$ cat src/rtl/wb_rr_arbiter2.sv
// -----------------------------------------------------------------------------
// wb_rr_arbiter2
//   Two-master round-robin arbiter for a classic (B3) Wishbone slave bus, with
//   a bus watchdog that turns a silent slave into an err for the owning master.
//   m0 is the picorv32 core; m1 is the HPS-side debug/bridge master.
//
// Handshake: a master requests and holds the bus with cyc. A beat is offered
// while cyc & stb are high and completes in the cycle ack or err is high.
// The owner keeps the bus for as long as its cyc stays high, so locked and
// multi-beat cycles are never split between masters.
//
// Ports
//   wb_clk, wb_rst          bus clock, asynchronous active-high reset
//   m0_*_i / m0_*_o         master 0 request side / response side
//   m1_*_i / m1_*_o         master 1 request side / response side
//   s_*_o / s_*_i           shared slave bus
//   grant_o                 registered FSM state, one-hot owner (bit0 = m0),
//                           00 = idle; doubles as the FSM debug view
//   timeout_o               one-cycle pulse when the watchdog aborts a beat
// -----------------------------------------------------------------------------
module wb_rr_arbiter2 #(
  parameter int AW      = 32,
  parameter int DW      = 32,
  parameter int TIMEOUT = 255
) (
  input  logic            wb_clk,
  input  logic            wb_rst,
  input  logic [AW-1:0]   m0_adr_i,
  input  logic [DW-1:0]   m0_dat_i,
  input  logic [DW/8-1:0] m0_sel_i,
  input  logic            m0_we_i,
  input  logic            m0_cyc_i,
  input  logic            m0_stb_i,
  output logic [DW-1:0]   m0_dat_o,
  output logic            m0_ack_o,
  output logic            m0_err_o,
  input  logic [AW-1:0]   m1_adr_i,
  input  logic [DW-1:0]   m1_dat_i,
  input  logic [DW/8-1:0] m1_sel_i,
  input  logic            m1_we_i,
  input  logic            m1_cyc_i,
  input  logic            m1_stb_i,
  output logic [DW-1:0]   m1_dat_o,
  output logic            m1_ack_o,
  output logic            m1_err_o,
  output logic [AW-1:0]   s_adr_o,
  output logic [DW-1:0]   s_dat_o,
  output logic [DW/8-1:0] s_sel_o,
  output logic            s_we_o,
  output logic            s_cyc_o,
  output logic            s_stb_o,
  input  logic [DW-1:0]   s_dat_i,
  input  logic            s_ack_i,
  input  logic            s_err_i,
  output logic [1:0]      grant_o,
  output logic            timeout_o
);

  // Counter must hold TIMEOUT itself; keep at least one bit when disabled.
  localparam int CW = (TIMEOUT > 0) ? $clog2(TIMEOUT + 1) : 1;
  localparam logic [CW-1:0] TO_VAL = CW'(TIMEOUT);
  localparam bit WD_ON = (TIMEOUT > 0);

  typedef enum logic [1:0] {
    IDLE = 2'b00,
    OWN0 = 2'b01,
    OWN1 = 2'b10
  } state_t;

  state_t        state, state_nxt;
  logic          last;      // index of the master that owned the bus last
  logic [CW-1:0] wd_cnt;
  logic          own_cyc, own_stb;
  logic          wd_wait, wd_err;

  // Next-state: a grant always passes through IDLE, giving one dead cycle
  // between owners.
  always_comb begin
    state_nxt = state;
    case (state)
      IDLE: begin
        if (m0_cyc_i && m1_cyc_i) state_nxt = last ? OWN0 : OWN1;
        else if (m0_cyc_i)        state_nxt = OWN0;
        else if (m1_cyc_i)        state_nxt = OWN1;
      end
      OWN0:    if (!m0_cyc_i) state_nxt = IDLE;
      OWN1:    if (!m1_cyc_i) state_nxt = IDLE;
      default: state_nxt = IDLE;
    endcase
  end

  // Routing and responses, all combinational from the registered owner.
  always_comb begin
    s_adr_o  = m0_adr_i;
    s_dat_o  = m0_dat_i;
    s_sel_o  = m0_sel_i;
    s_we_o   = m0_we_i;
    own_cyc  = 1'b0;
    own_stb  = 1'b0;
    if (state == OWN1) begin
      s_adr_o = m1_adr_i;
      s_dat_o = m1_dat_i;
      s_sel_o = m1_sel_i;
      s_we_o  = m1_we_i;
      own_cyc = m1_cyc_i;
      own_stb = m1_stb_i;
    end else if (state == OWN0) begin
      own_cyc = m0_cyc_i;
      own_stb = m0_stb_i;
    end

    // Beat outstanding with no response this cycle. A response arriving on
    // the deadline cycle suppresses the watchdog.
    wd_wait = own_cyc && own_stb && !s_ack_i && !s_err_i;
    wd_err  = WD_ON && wd_wait && (wd_cnt == TO_VAL);

    // On a watchdog abort the slave sees the cycle withdrawn.
    s_cyc_o = own_cyc && !wd_err;
    s_stb_o = own_stb && !wd_err;

    m0_ack_o  = (state == OWN0) && s_ack_i;
    m0_err_o  = (state == OWN0) && (s_err_i || wd_err);
    m1_ack_o  = (state == OWN1) && s_ack_i;
    m1_err_o  = (state == OWN1) && (s_err_i || wd_err);
    m0_dat_o  = s_dat_i;
    m1_dat_o  = s_dat_i;
    timeout_o = wd_err;
    grant_o   = state;
  end

  always_ff @(posedge wb_clk or posedge wb_rst) begin
    if (wb_rst) begin
      state  <= IDLE;
      last   <= 1'b1;   // first contest after reset goes to m0
      wd_cnt <= '0;
    end else begin
      state <= state_nxt;
      if (state == OWN0 && !m0_cyc_i) last <= 1'b0;
      if (state == OWN1 && !m1_cyc_i) last <= 1'b1;

      if (state_nxt != state || s_ack_i || s_err_i || wd_err)
        wd_cnt <= '0;
      else if (WD_ON && wd_wait)
        wd_cnt <= wd_cnt + 1'b1;
    end
  end

endmodule

$ cat config.mk
export PLATFORM = asap7
export DESIGN_NAME = wb_rr_arbiter2
export DESIGN_NICKNAME = d
export VERILOG_FILES = /design/src/rtl/wb_rr_arbiter2.sv
export SDC_FILE = /design/constraint.sdc
export NUM_CORES = 1
export LEC_CHECK = 0
export ABC_CLOCK_PERIOD_IN_PS = 1180
export BUFFER_PORTS_ARGS = -buffer_cell BUFx4_ASAP7_75t_R
export CELL_PAD_IN_SITES_DETAIL_PLACEMENT = 1
export CELL_PAD_IN_SITES_GLOBAL_PLACEMENT = 1
export CORE_MARGIN = 1
export CORE_UTILIZATION = 22
export CORNER = WC
export CTS_BUF_LIST = BUFx8_ASAP7_75t_R BUFx16f_ASAP7_75t_R
export CTS_CLUSTER_SIZE = 25
export DETAILED_ROUTE_END_ITERATION = 12
export PLACE_DENSITY = 0.95
export SLEW_MARGIN = 5
export SYNTH_ARGS = -nofsm -noshare
export SYNTH_HDL_FRONTEND = slang
export SYNTH_SLANG_ARGS = --single-unit
$ cat constraint.sdc
# times in ps, capacitances in fF
create_clock -name wb_clk -period 1180 [get_ports wb_clk]
set_input_delay 295 -clock wb_clk [delete_from_list [all_inputs] [get_ports wb_clk]]
set_output_delay 295 -clock wb_clk [all_outputs]
set_load 1 [all_outputs]
# After elaboration in Yosys (flattened, before gate mapping)

Cells that the tools add are included.

Bits in registers: 11
Input port bits: 178
Word-level logic and storage cells: 52

Add/sub/neg operators: 1
Equality and inequality tests: 4
Mux-type cells: 19
Reductions and logical operators: 25

Operators by type and width:

| cell                                          | number |
|---|---|
| 2-to-1 mux 32 bit                             | 2 |
| 2-to-1 mux 8 bit                              | 2 |
| logical AND 1 bit                             | 13 |
| 2-to-1 mux 2 bit                              | 6 |
| adder 8 x 1 -> 8 bit, second input constant   | 1 |
| == test 8 bit, second input constant          | 1 |
| 2-to-1 mux 1 bit                              | 7 |
| one-hot mux 2 bit (3 select lines)            | 1 |
| zero test 1 bit                               | 5 |
| logical OR 1 bit                              | 4 |
| 2-to-1 mux 4 bit                              | 1 |
| nonzero test 2 bit                            | 2 |
| == test 2 x 1 -> 1 bit, second input constant | 1 |
| == test 2 bit, second input constant          | 1 |
| zero test 2 bit                               | 1 |
| != test 2 bit                                 | 1 |

# Longest topological paths before layout

Gate-level depths: netlist (run 1).

Depth after elaboration: 9
Gate-level depth with buffers: 7

# Worst setup path after synthesis (run 1)

Ideal clock, no wire load.

Kind: input port to output port
Start point: input s_ack_i
End point: output s_cyc_o
Arrival: 555.7 ps
Data required time: 885.0 ps
Setup slack: 329.3 ps
Stages: 5
Path through: OR2x2 -> OR4x1 -> AND2x2 -> OR4x1 -> OA21x2

Cells in the longest elaborated chain, start to end: 6

RTL lines:

| item                           | line | RTL |
|---|---|---|
| start, declared                | 53   | `input logic s_ack_i,` |
| zero test 1 bit                | 114  | `wd_wait = own_cyc && own_stb && !s_ack_i && !s_err_i;` |
| logical AND 1 bit (2 in a row) | 114  |  |
| logical AND 1 bit              | 115  | `wd_err = WD_ON && wd_wait && (wd_cnt == TO_VAL);` |
| zero test 1 bit                | 118  | `s_cyc_o = own_cyc && !wd_err;` |
| logical AND 1 bit              | 118  |  |
| end, declared                  | 50   | `output logic s_cyc_o,` |

No other way between the ends.

# Worst setup path in the final report (run 1)

Start point: input s_ack_i
End point: output s_stb_o

Cells in the longest elaborated chain, start to end: 6

RTL lines:

| item                           | line | RTL |
|---|---|---|
| zero test 1 bit                | 114  |  |
| logical AND 1 bit (2 in a row) | 114  |  |
| logical AND 1 bit              | 115  |  |
| zero test 1 bit                | 119  | `s_stb_o = own_stb && !wd_err;` |
| logical AND 1 bit              | 119  |  |
| end, declared                  | 51   | `output logic s_stb_o,` |

No other way between the ends.

==> metrics.txt, run 1 <==
critical path cell sequence BUFx4 -> OR2x2 -> OR4x1 -> AND2x2 -> OR4x1 -> OA21x2 -> BUFx4; M4 Routed Length 166 µm; Setup Total Neg Slack 0 ps; GRT overflow 0; maxcap violations 0; FF-to-FF setup slack between 700 and 800 ps; worst path arrival time 650 ps; post-synthesis cell area 29.3 µm²; post-route minimum period 945 ps; worst-margin pin slew 220 ps; HPWL after DPL 1060 µm; Fin Clk Skew 1.38 ps; Internal 54.0 µW; power share of the combinational group 79.2%; synth warn 1; Num CTS Buffers 3; crit share post-route 80.1%; footprint of the multi-input gates 17.8 µm²; hold path depth 2; vias in the first global route 3412; Max Fclk 1060 MHz; share of cells above drive strength 1 55.9%; stages on the worst setup path 7; post-CTS setup buffers 0; asr flop ratio synth 100%; setup slack at placement about 230 ps; Most Crowded Layer GR M3; unrepaired setup endpoints after global routing false; Routability Congestion 0.573; Worst Hold Launch last$_DFFE_PP1P_; Reg2Reg Launch Point grant_o[0]$_DFF_PP0_; top-count cell post-synth BUFx2; initial core utilization 22.4%; total routed wirelength 1270 µm; WL/cell between 2 and 2.5 µm; Reg area 4.17 µm²; number of port buffers about 220; switching portion of total power 35.2%; initial DRC count 96; GRT Util Overall 7.76%; Crit Path Max Fanout 6; # fillers 875; core area 130 µm²; Leakage 647 nW; M2 Routed Length 401 µm; Final setup viols 0; status completed; slack of the critical path 235 ps; Skew-Pair Late Insertion Delay 60 ps; register share of total power 9.0%; number of vias per cell 6.68; Sink Count 11; Post-synth top flop DFFASRHQNx1; die extent in y 13.5 µm; slowest stage delay, CP between 80 and 90 ps; area delta synth->final 67.5%; grt M2 use 15.1%; worst hold-check path type flip-flop to flip-flop; Worst Setup End Kind output port; fin nets roughly 630; synthesized flop and latch total 11; Setup crit start kind primary input; remaining antenna violation count 0; root buffer cell BUFx8; Syn Inst Count 306; Power Density 1720 mW/mm²; NetSw 29.7 µW; Die Area around 180 µm²; Bufs on Longest Clock Path 2; Hold Fails Final Rpt 0; worst setup path end s_stb_o; critical path required time 885 ps; TritonCTS clock tree built; Distinct cells, synth 28; die width 13.5 µm; hold slack 121 ps; I/O pin cnt 320; routing usage on M3 15.1%; Seq/Total Area, Yosys 14.2%; Crit Path Class primary input to output port; clock-pin slew of the registers on the worst-case setup and hold paths 17 ps; share of the synthesized area in the top cell type 22.7%; CP delay by family, top simple AND/OR/NAND/NOR gates; CP Buf/Inv Count 2; hold buffers post-CTS 0; residual DRC count 0; M4 GRT Util 3.42%; synth cell count leaders 91 x BUFx2, 76 x AND3x1, 74 x AO21x1, 11 x DFFASRHQNx1, 10 x INVx1; worst reg-to-reg path cell count 6; diode count 0; r2r endpoint wd_cnt[4]$_DFFE_PP0P_; maximum vdd drop about 0.69 mV; largest net degree at the start of global routing 80; Clk network pwr share 11.8%; Synth area leader AND3x1; overall power roughly 84 µW; CTS resizes 0; WL M3 550 µm; global-route wire length before repair ~1800 µm; Mapped Avg Cell Area 0.0957 µm²; slowest CP cell OR4x1; relative slew slack 31.3%; detailed-route via count 3595; H-tree depth 1; CP startpoint s_ack_i; num rows 42; first drt pass iteration count 2; Max Slew Vio Count 0; Area contributors post-synth AND3x1 23%, BUFx2 23%, AO21x1 22%
power groups by stage:
| stage | logic [mW] | registers (mW) | clock network [mW] |
|---|---|---|---|
| after global routing | 0.0698 | 0.00768 | 0.0103 |
| after floorplan | 0.0381 | 0.00714 | 0 |
| after CTS | 0.0674 | 0.00759 | 0.00992 |
| after global placement | 0.0663 | 0.00759 | 0 |
| after detailed placement | 0.0673 | 0.00766 | 0 |
| final | 0.0668 | 0.00761 | 0.00993 |
stage by stage:
stage          cell area, µm²  util [%]  instances
5_1_grt                  49.0      37.6        538
4_1_cts                  49.0      37.6        538
3_5_place_dp             48.5      37.2        534
3_3_place_gp             48.5      37.2        534
2_1_floorplan            29.7         -        316
6_report                 49.0      37.6        538
sequential cells by signal (all words and copies together), names as in the netlist:
signal   flops
grant_o      2
last         1
wd_cnt       8
cell families (layout without fill, tap and decap cells):
group / after synthesis / count (layout) / synth area share [%]
other cells: 1 / 11 / 0.149
buf+inv: 102 / 240 / 24.7
flops: 11 / 11 / 14.2
xor+xnor: 4 / 4 / 2.19
compound gates: 85 / 85 / 26.7
simple gates: 103 / 103 / 32.0
layout by cell type (no fill, tap or decap):
master	n
BUFx5	2
NOR2x1	3
NAND2x1	3
AOI211x1	2
OR4x1	2
OR5x2	1
AND2x2	5
NAND2x2	1
INVx3	1
INVx1	10
BUFx2	1
OAI21x1	2
AND3x2	2
AND4x1	1
BUFx8	3
BUFx4	223
OR3x1	2
TIEHIx1	11
OA21x2	3
OR4x2	2
AND3x1	76
AOI21x1	1
OR2x2	2
AO21x1	74
DFFASRHQNx1	11
OR2x4	1
OA211x2	3
NOR3x1	1
XNOR2x2	1
OR5x1	1
XOR2x2	3
worst reg2reg max path: stages (launching register included):
cell and delay (ps):
DFFASRHQNx1 78, BUFx5 90, NAND2x2 46, OR4x1 88, AO21x1 55, XOR2x2 55, AND2x2 28
cell type report:
type	count	area share [%]
Sequential cell	11	8.50
Inverter	10	0.951
Clock inverter	1	0.0892
Multi-Input combinational cell	192	36.4
Timing Repair Buffer	226	47.0
Tap cell	84	4.99
Tie cell	11	0.981
Clock buffer	3	1.07
worst min path at each step:
stage,end,slack (ps)
floorplan,last$_DFFE_PP1P_,109
detailed placement,last$_DFFE_PP1P_,118
finish,last$_DFFE_PP1P_,121
global route,wd_cnt[6]$_DFFE_PP0P_,124
CTS,last$_DFFE_PP1P_,121
global placement,last$_DFFE_PP1P_,112
layer usage:
| metal | vias to the layer above | share of wire [%] |
|---|---|---|
| M7 | - | 0 |
| M1 | 1286 | - |
| M4 | 182 | 13 |
| M6 | 0 | 0.87 |
| M3 | 328 | 43 |
| M5 | 40 | 11 |
| M2 | 1759 | 32 |
Power figures use the tool's default switching activity.
==> inputs of run 2 (changes only) <==
--- a/config.mk
+++ b/config.mk
@@ -5,17 +5,17 @@
 export SDC_FILE = /design/constraint.sdc
 export NUM_CORES = 1
 export LEC_CHECK = 0
-export ABC_CLOCK_PERIOD_IN_PS = 1180
+export ABC_CLOCK_PERIOD_IN_PS = 930
 export BUFFER_PORTS_ARGS = -buffer_cell BUFx4_ASAP7_75t_R
 export CELL_PAD_IN_SITES_DETAIL_PLACEMENT = 1
 export CELL_PAD_IN_SITES_GLOBAL_PLACEMENT = 1
 export CORE_MARGIN = 1
-export CORE_UTILIZATION = 22
+export CORE_UTILIZATION = 20
 export CORNER = WC
 export CTS_BUF_LIST = BUFx8_ASAP7_75t_R BUFx16f_ASAP7_75t_R
 export CTS_CLUSTER_SIZE = 25
 export DETAILED_ROUTE_END_ITERATION = 12
-export PLACE_DENSITY = 0.95
+export PLACE_DENSITY = 0.88
 export SLEW_MARGIN = 5
 export SYNTH_ARGS = -nofsm -noshare
 export SYNTH_HDL_FRONTEND = slang
==> constraint.sdc (replaced) <==
# times in ps, capacitances in fF
create_clock -name wb_clk -period 930 [get_ports wb_clk]
set_input_delay 232.5 -clock wb_clk [delete_from_list [all_inputs] [get_ports wb_clk]]
set_output_delay 232.5 -clock wb_clk [all_outputs]
set_load 1 [all_outputs]
==> metrics.txt, run 2 (same netlist as run 1, synthesis figures left out) <==
Setup Total Neg Slack 0 ps (unchanged); Hold Fails Final Rpt 0 (unchanged); Crit Path Max Fanout 6 (unchanged); Routability Congestion 0.631 (+10%); Power Density 2170 mW/mm² (+26%); worst hold-check path type flip-flop to flip-flop; remaining antenna violation count 0 (unchanged); Crit Path Class primary input to output port; hold slack 116 ps (-5.32 ps); Leakage 649 nW (+0.28%); number of vias per cell 6.46 (-3.3%); status completed; die width 14.1 µm (+4.2%); maximum vdd drop 0.529 mV (-23%); HPWL after DPL 1090 µm (+2.9%); I/O pin cnt 320 (unchanged); Worst Setup End Kind output port; H-tree depth 1 (unchanged); Skew-Pair Late Insertion Delay 60 ps (about the same); post-route minimum period 825 ps; clock-pin slew of the registers on the worst-case setup and hold paths 17 ps (about the same); most common cell after layout, fill and taps aside BUFx4; grt M2 use 13.9% (-1.2 points); num rows 44 (+4.8%); Max Fclk 1210 MHz; detailed-route via count 3515 (-2.2%); total routed wirelength 1280 µm (+1.0%); Bufs on Longest Clock Path 2 (unchanged); TritonCTS clock tree built; Most Crowded Layer GR M3; global-route wire length before repair 1850 µm (+2.4%); relative slew slack 23.3% (-7.9 points); core area 143 µm² (+9.7%); residual DRC count 0 (unchanged); # fillers 905 (+3.4%); die extent in y 14.1 µm (+4.2%); Fin Clk Skew 1.31 ps (-0.0739 ps); post-CTS setup buffers 0 (unchanged); worst path arrival time 592 ps (-57 ps); Sink Count 11 (unchanged); largest net degree at the start of global routing 74 (-7.5%); critical path required time 698 ps (-188 ps); fin nets 635 (+0.32%); GRT Util Overall 7.32% (-0.44 points); worst-margin pin slew 245 ps (+25.4 ps); Final setup viols 0 (unchanged); crit share post-route 88.7%; vias in the first global route 3422 (+0.29%); initial core utilization 20.5% (-2.0 points); diode count 0 (unchanged); Reg area 4.17 µm² (unchanged); unrepaired setup endpoints after global routing false; Max Slew Vio Count 0 (unchanged); CTS resizes 0 (unchanged); number of port buffers 223 (unchanged); Num CTS Buffers 3 (unchanged); commonest cells after routing, fill and taps aside 223 x BUFx4, 76 x AND3x1, 74 x AO21x1, 11 x DFFASRHQNx1, 11 x TIEHIx1; maxcap violations 0 (unchanged); hold buffers post-CTS 0 (unchanged); share of cells above drive strength 1 56.1% (+0.19 points); root buffer cell BUFx8; GRT overflow 0 (unchanged); # placed instances 540 (+1.1%); Final Non-Filler Cells 544 (+1.1%); area delta synth->final 68.3%; Biggest register wd_cnt; Setup crit start kind primary input; M4 GRT Util 3.56% (+0.14 points); WL/cell 2.35 µm (about the same); first drt pass iteration count 3 (+1); initial DRC count 132 (+38%); max reg flops 8 (unchanged); footprint of the multi-input gates 17.8 µm² (unchanged); routing usage on M3 14.2% (-0.94 points); Die Area 199 µm² (+8.5%)
==> run 2: cell type report <==
class,count,area share (%)
tie,11,0.976
clock buffer,3,1.07
inverter,10,0.947
tap,88,5.21
sequential,11,8.46
multi-input combinational,192,36.2
clock inverter,1,0.0888
timing repair buffer,228,47.0
==> run 2: power by group <==
part / internal, mW / switching [mW] / total, mW
Sequential: 0.00823 / 0.00170 / 0.00996
Clock: 0.00870 / 0.00391 / 0.0126
Combinational: 0.0517 / 0.0320 / 0.0843
==> run 2: routing by layer <==
| metal | vias to the layer above | wire (µm) |
|---|---|---|
| M7 | - | 0 |
| M6 | 0 | 6 |
| M5 | 34 | 131 |
| M4 | 179 | 195 |
| M3 | 307 | 545 |
| M2 | 1705 | 399 |
| M1 | 1290 | - |
==> run 2: path summary, 6_finish.rpt <==
check	start	end	slack [ps]	cells after the start
max	s_ack_i	s_cyc_o	105	7
min	last$_DFFE_PP1P_	last$_DFFE_PP1P_	116	2
min in group asynchronous	wb_rst	wd_cnt[7]$_DFFE_PP0P_	220	2
max reg2reg	grant_o[0]$_DFF_PP0_	wd_cnt[6]$_DFFE_PP0P_	475	5
max in group asynchronous	wb_rst	last$_DFFE_PP1P_	640	2
min reg2reg	last$_DFFE_PP1P_	last$_DFFE_PP1P_	116	2
==> run 2: worst max-delay path, stage by stage <==
cell and delay, ps:
BUFx4 37, OR2x2 42, OR4x1 86, AND2x2 56, OR4x1 66, OA21x2 32
BUFx4 40
==> run 2: stage by stage <==
stage	setup slack [ps]	utilization (%)	power, mW	cell area, µm²
6_report	105	34.4	0.107	49.3
5_1_grt	95.0	34.4	0.112	49.3
4_1_cts	107	34.4	0.108	49.3
3_5_place_dp	109	34.1	0.0950	48.7
3_3_place_gp	115	34.1	0.0942	48.7
2_1_floorplan	204	-	0.0573	29.7
==> inputs of run 3 (changes only) <==
--- a/config.mk
+++ b/config.mk
@@ -5,7 +5,7 @@
 export SDC_FILE = /design/constraint.sdc
 export NUM_CORES = 1
 export LEC_CHECK = 0
-export ABC_CLOCK_PERIOD_IN_PS = 930
+export ABC_CLOCK_PERIOD_IN_PS = 890
 export BUFFER_PORTS_ARGS = -buffer_cell BUFx4_ASAP7_75t_R
 export CELL_PAD_IN_SITES_DETAIL_PLACEMENT = 1
 export CELL_PAD_IN_SITES_GLOBAL_PLACEMENT = 1
@@ -15,7 +15,7 @@
 export CTS_BUF_LIST = BUFx8_ASAP7_75t_R BUFx16f_ASAP7_75t_R
 export CTS_CLUSTER_SIZE = 25
 export DETAILED_ROUTE_END_ITERATION = 12
-export PLACE_DENSITY = 0.88
+export PLACE_DENSITY_LB_ADDON = 0.1
 export SLEW_MARGIN = 5
 export SYNTH_ARGS = -nofsm -noshare
 export SYNTH_HDL_FRONTEND = slang
==> constraint.sdc (replaced) <==
# times in ps, capacitances in fF
create_clock -name wb_clk -period 890 [get_ports wb_clk]
set_input_delay 222.5 -clock wb_clk [delete_from_list [all_inputs] [get_ports wb_clk]]
set_output_delay 222.5 -clock wb_clk [all_outputs]
set_load 1 [all_outputs]
==> metrics.txt, run 3 (same netlist as run 1, synthesis figures left out) <==
Max Slew Vio Count 0 (unchanged); FF-to-FF setup slack 435 ps (-40 ps); post-CTS setup buffers 0 (unchanged); Hold Fails Final Rpt 0 (unchanged); largest net degree at the start of global routing 74 (unchanged); Biggest register wd_cnt; Crit Path Max Fanout 6 (unchanged); initial core utilization 20.5% (unchanged); detailed-route via count 3490 (-0.71%); relative slew slack 15.0% (-8.3 points); area delta synth->final 68.1%; root buffer cell BUFx8; r2r endpoint wd_cnt[4]$_DFFE_PP0P_; worst setup path end s_cyc_o; remaining antenna violation count 0 (unchanged); overall power 112 µW (+4.7%); worst path arrival time 580 ps (-12 ps); Max Fclk 1250 MHz; unrepaired setup endpoints after global routing false; most common cell after layout, fill and taps aside BUFx4; hold buffers post-CTS 0 (unchanged); maxcap violations 0 (unchanged); CP startpoint s_ack_i; routing usage on M3 12.7% (-1.5 points); maximum vdd drop 0.753 mV (+42%); GRT Util Overall 7.55% (+0.23 points); grt M2 use 16.2% (+2.3 points); Crit Path Class primary input to output port; global-route wire length before repair 1870 µm (+0.92%); vias in the first global route 3287 (-3.9%); core area 143 µm² (unchanged); Fin Clk Skew 1.26 ps (-0.0496 ps); register share of total power 9.8% (+0.5 points); GRT overflow 0 (unchanged); initial DRC count 72 (-45%); Most Crowded Layer GR M2; Worst Setup End Kind output port; M4 GRT Util 4.59% (+1.0 points); die extent in y 14.1 µm (unchanged); Num CTS Buffers 3 (unchanged); HPWL after DPL 1080 µm (-0.69%); fin nets 633 (-0.31%); post-route minimum period 803 ps; number of port buffers 223 (unchanged); I/O pin cnt 320 (unchanged); power share of the combinational group 78.4% (-0.5 points); Leakage 649 nW (about the same); worst reg-to-reg path cell count 5 (unchanged); WL/cell 2.44 µm (+3.8%); worst hold-check path type flip-flop to flip-flop; # fillers 939 (+3.8%); share of cells above drive strength 1 55.9% (-0.19 points); Die Area 199 µm² (unchanged); Clk network pwr share 11.8% (about the same); Setup crit start kind primary input; status completed; num rows 44 (unchanged); CTS resizes 0 (unchanged); total routed wirelength 1320 µm (+3.4%); first drt pass iteration count 4 (+1); residual DRC count 0 (unchanged); switching portion of total power 35.2% (about the same); worst-margin pin slew 272 ps (+26.7 ps); Skew-Pair Late Insertion Delay 60 ps (about the same); Routability Congestion 0.589 (-6.7%); Power Density 2270 mW/mm² (+4.8%); critical path required time 668 ps (-30 ps); die width 14.1 µm (unchanged); cell area after layout 49.2 µm² (-0.15%); Reg2Reg Launch Point grant_o[0]$_DFF_PP0_; diode count 0 (unchanged); crit share post-route 90.2%; Setup Total Neg Slack 0 ps (unchanged); NetSw 39.4 µW (+4.7%); Final setup viols 0 (unchanged); commonest cells after routing, fill and taps aside 223 x BUFx4, 76 x AND3x1, 74 x AO21x1, 11 x DFFASRHQNx1, 11 x TIEHIx1; number of vias per cell 6.44 (-0.34%); Sink Count 11 (unchanged); Internal 71.9 µW (+4.7%); H-tree depth 1 (unchanged); cell area after placement 48.6 µm² (-0.15%); clock-pin slew of the registers on the worst-case setup and hold paths 17 ps (about the same); max reg flops 8 (unchanged); Bufs on Longest Clock Path 2 (unchanged); TritonCTS clock tree built
-- run 3: routing by layer --
metal | wire (µm) | up-vias
M1 | - | 1286
M2 | 485 | 1711
M3 | 487 | 301
M4 | 227 | 156
M5 | 114 | 36
M6 | 7 | 0
M7 | 0 | -
-- run 3: metrics by stage --
step / util, % / std cells / worst slack, ps / hold slack (ps)
floorplan: - / 316 / 184 / 109
global placement: 34.0 / 538 / 91.7 / 116
detailed placement: 34.0 / 538 / 90.8 / 117
CTS: 34.4 / 542 / 87.6 / 118
global route: 34.4 / 542 / 79.2 / 124
finish: 34.4 / 542 / 87.4 / 118
-- run 3: how the worst min path moves through the flow --
stage,startpoint,to,slack [ps],depth (start not counted)
finish,last$_DFFE_PP1P_,last$_DFFE_PP1P_,118,2
global route,last$_DFFE_PP1P_,last$_DFFE_PP1P_,124,2
CTS,last$_DFFE_PP1P_,last$_DFFE_PP1P_,118,2
detailed placement,last$_DFFE_PP1P_,last$_DFFE_PP1P_,117,2
global placement,last$_DFFE_PP1P_,last$_DFFE_PP1P_,116,2
floorplan,last$_DFFE_PP1P_,last$_DFFE_PP1P_,109,2
-- run 3: layout make-up --
cell class                 instances  area (µm²)  area share (%)
timing repair buffer             226        23.1            47.0
multi-input combinational        192        17.8            36.3
sequential                        11        4.17            8.47
tap                               88        2.57            5.21
clock buffer                       3       0.525            1.07
tie                               11       0.481           0.978
inverter                          10       0.467           0.948
clock inverter                     1      0.0437          0.0889
-- run 3: power by group through the flow --
stage               clock network, mW  logic (mW)  registers, mW
finish                         0.0132      0.0877         0.0109
global route                   0.0138      0.0919         0.0112
CTS                            0.0135      0.0887         0.0110
detailed placement                  0      0.0886         0.0112
global placement                    0      0.0892         0.0111
floorplan                           0      0.0504        0.00946
-- run 3: worst max-delay path: stages --
cell	delay, ps
BUFx4	36
OR2x2	42
OR4x1	85
AND2x2	56
OR4x1	66
OA21x2	31
BUFx4	40
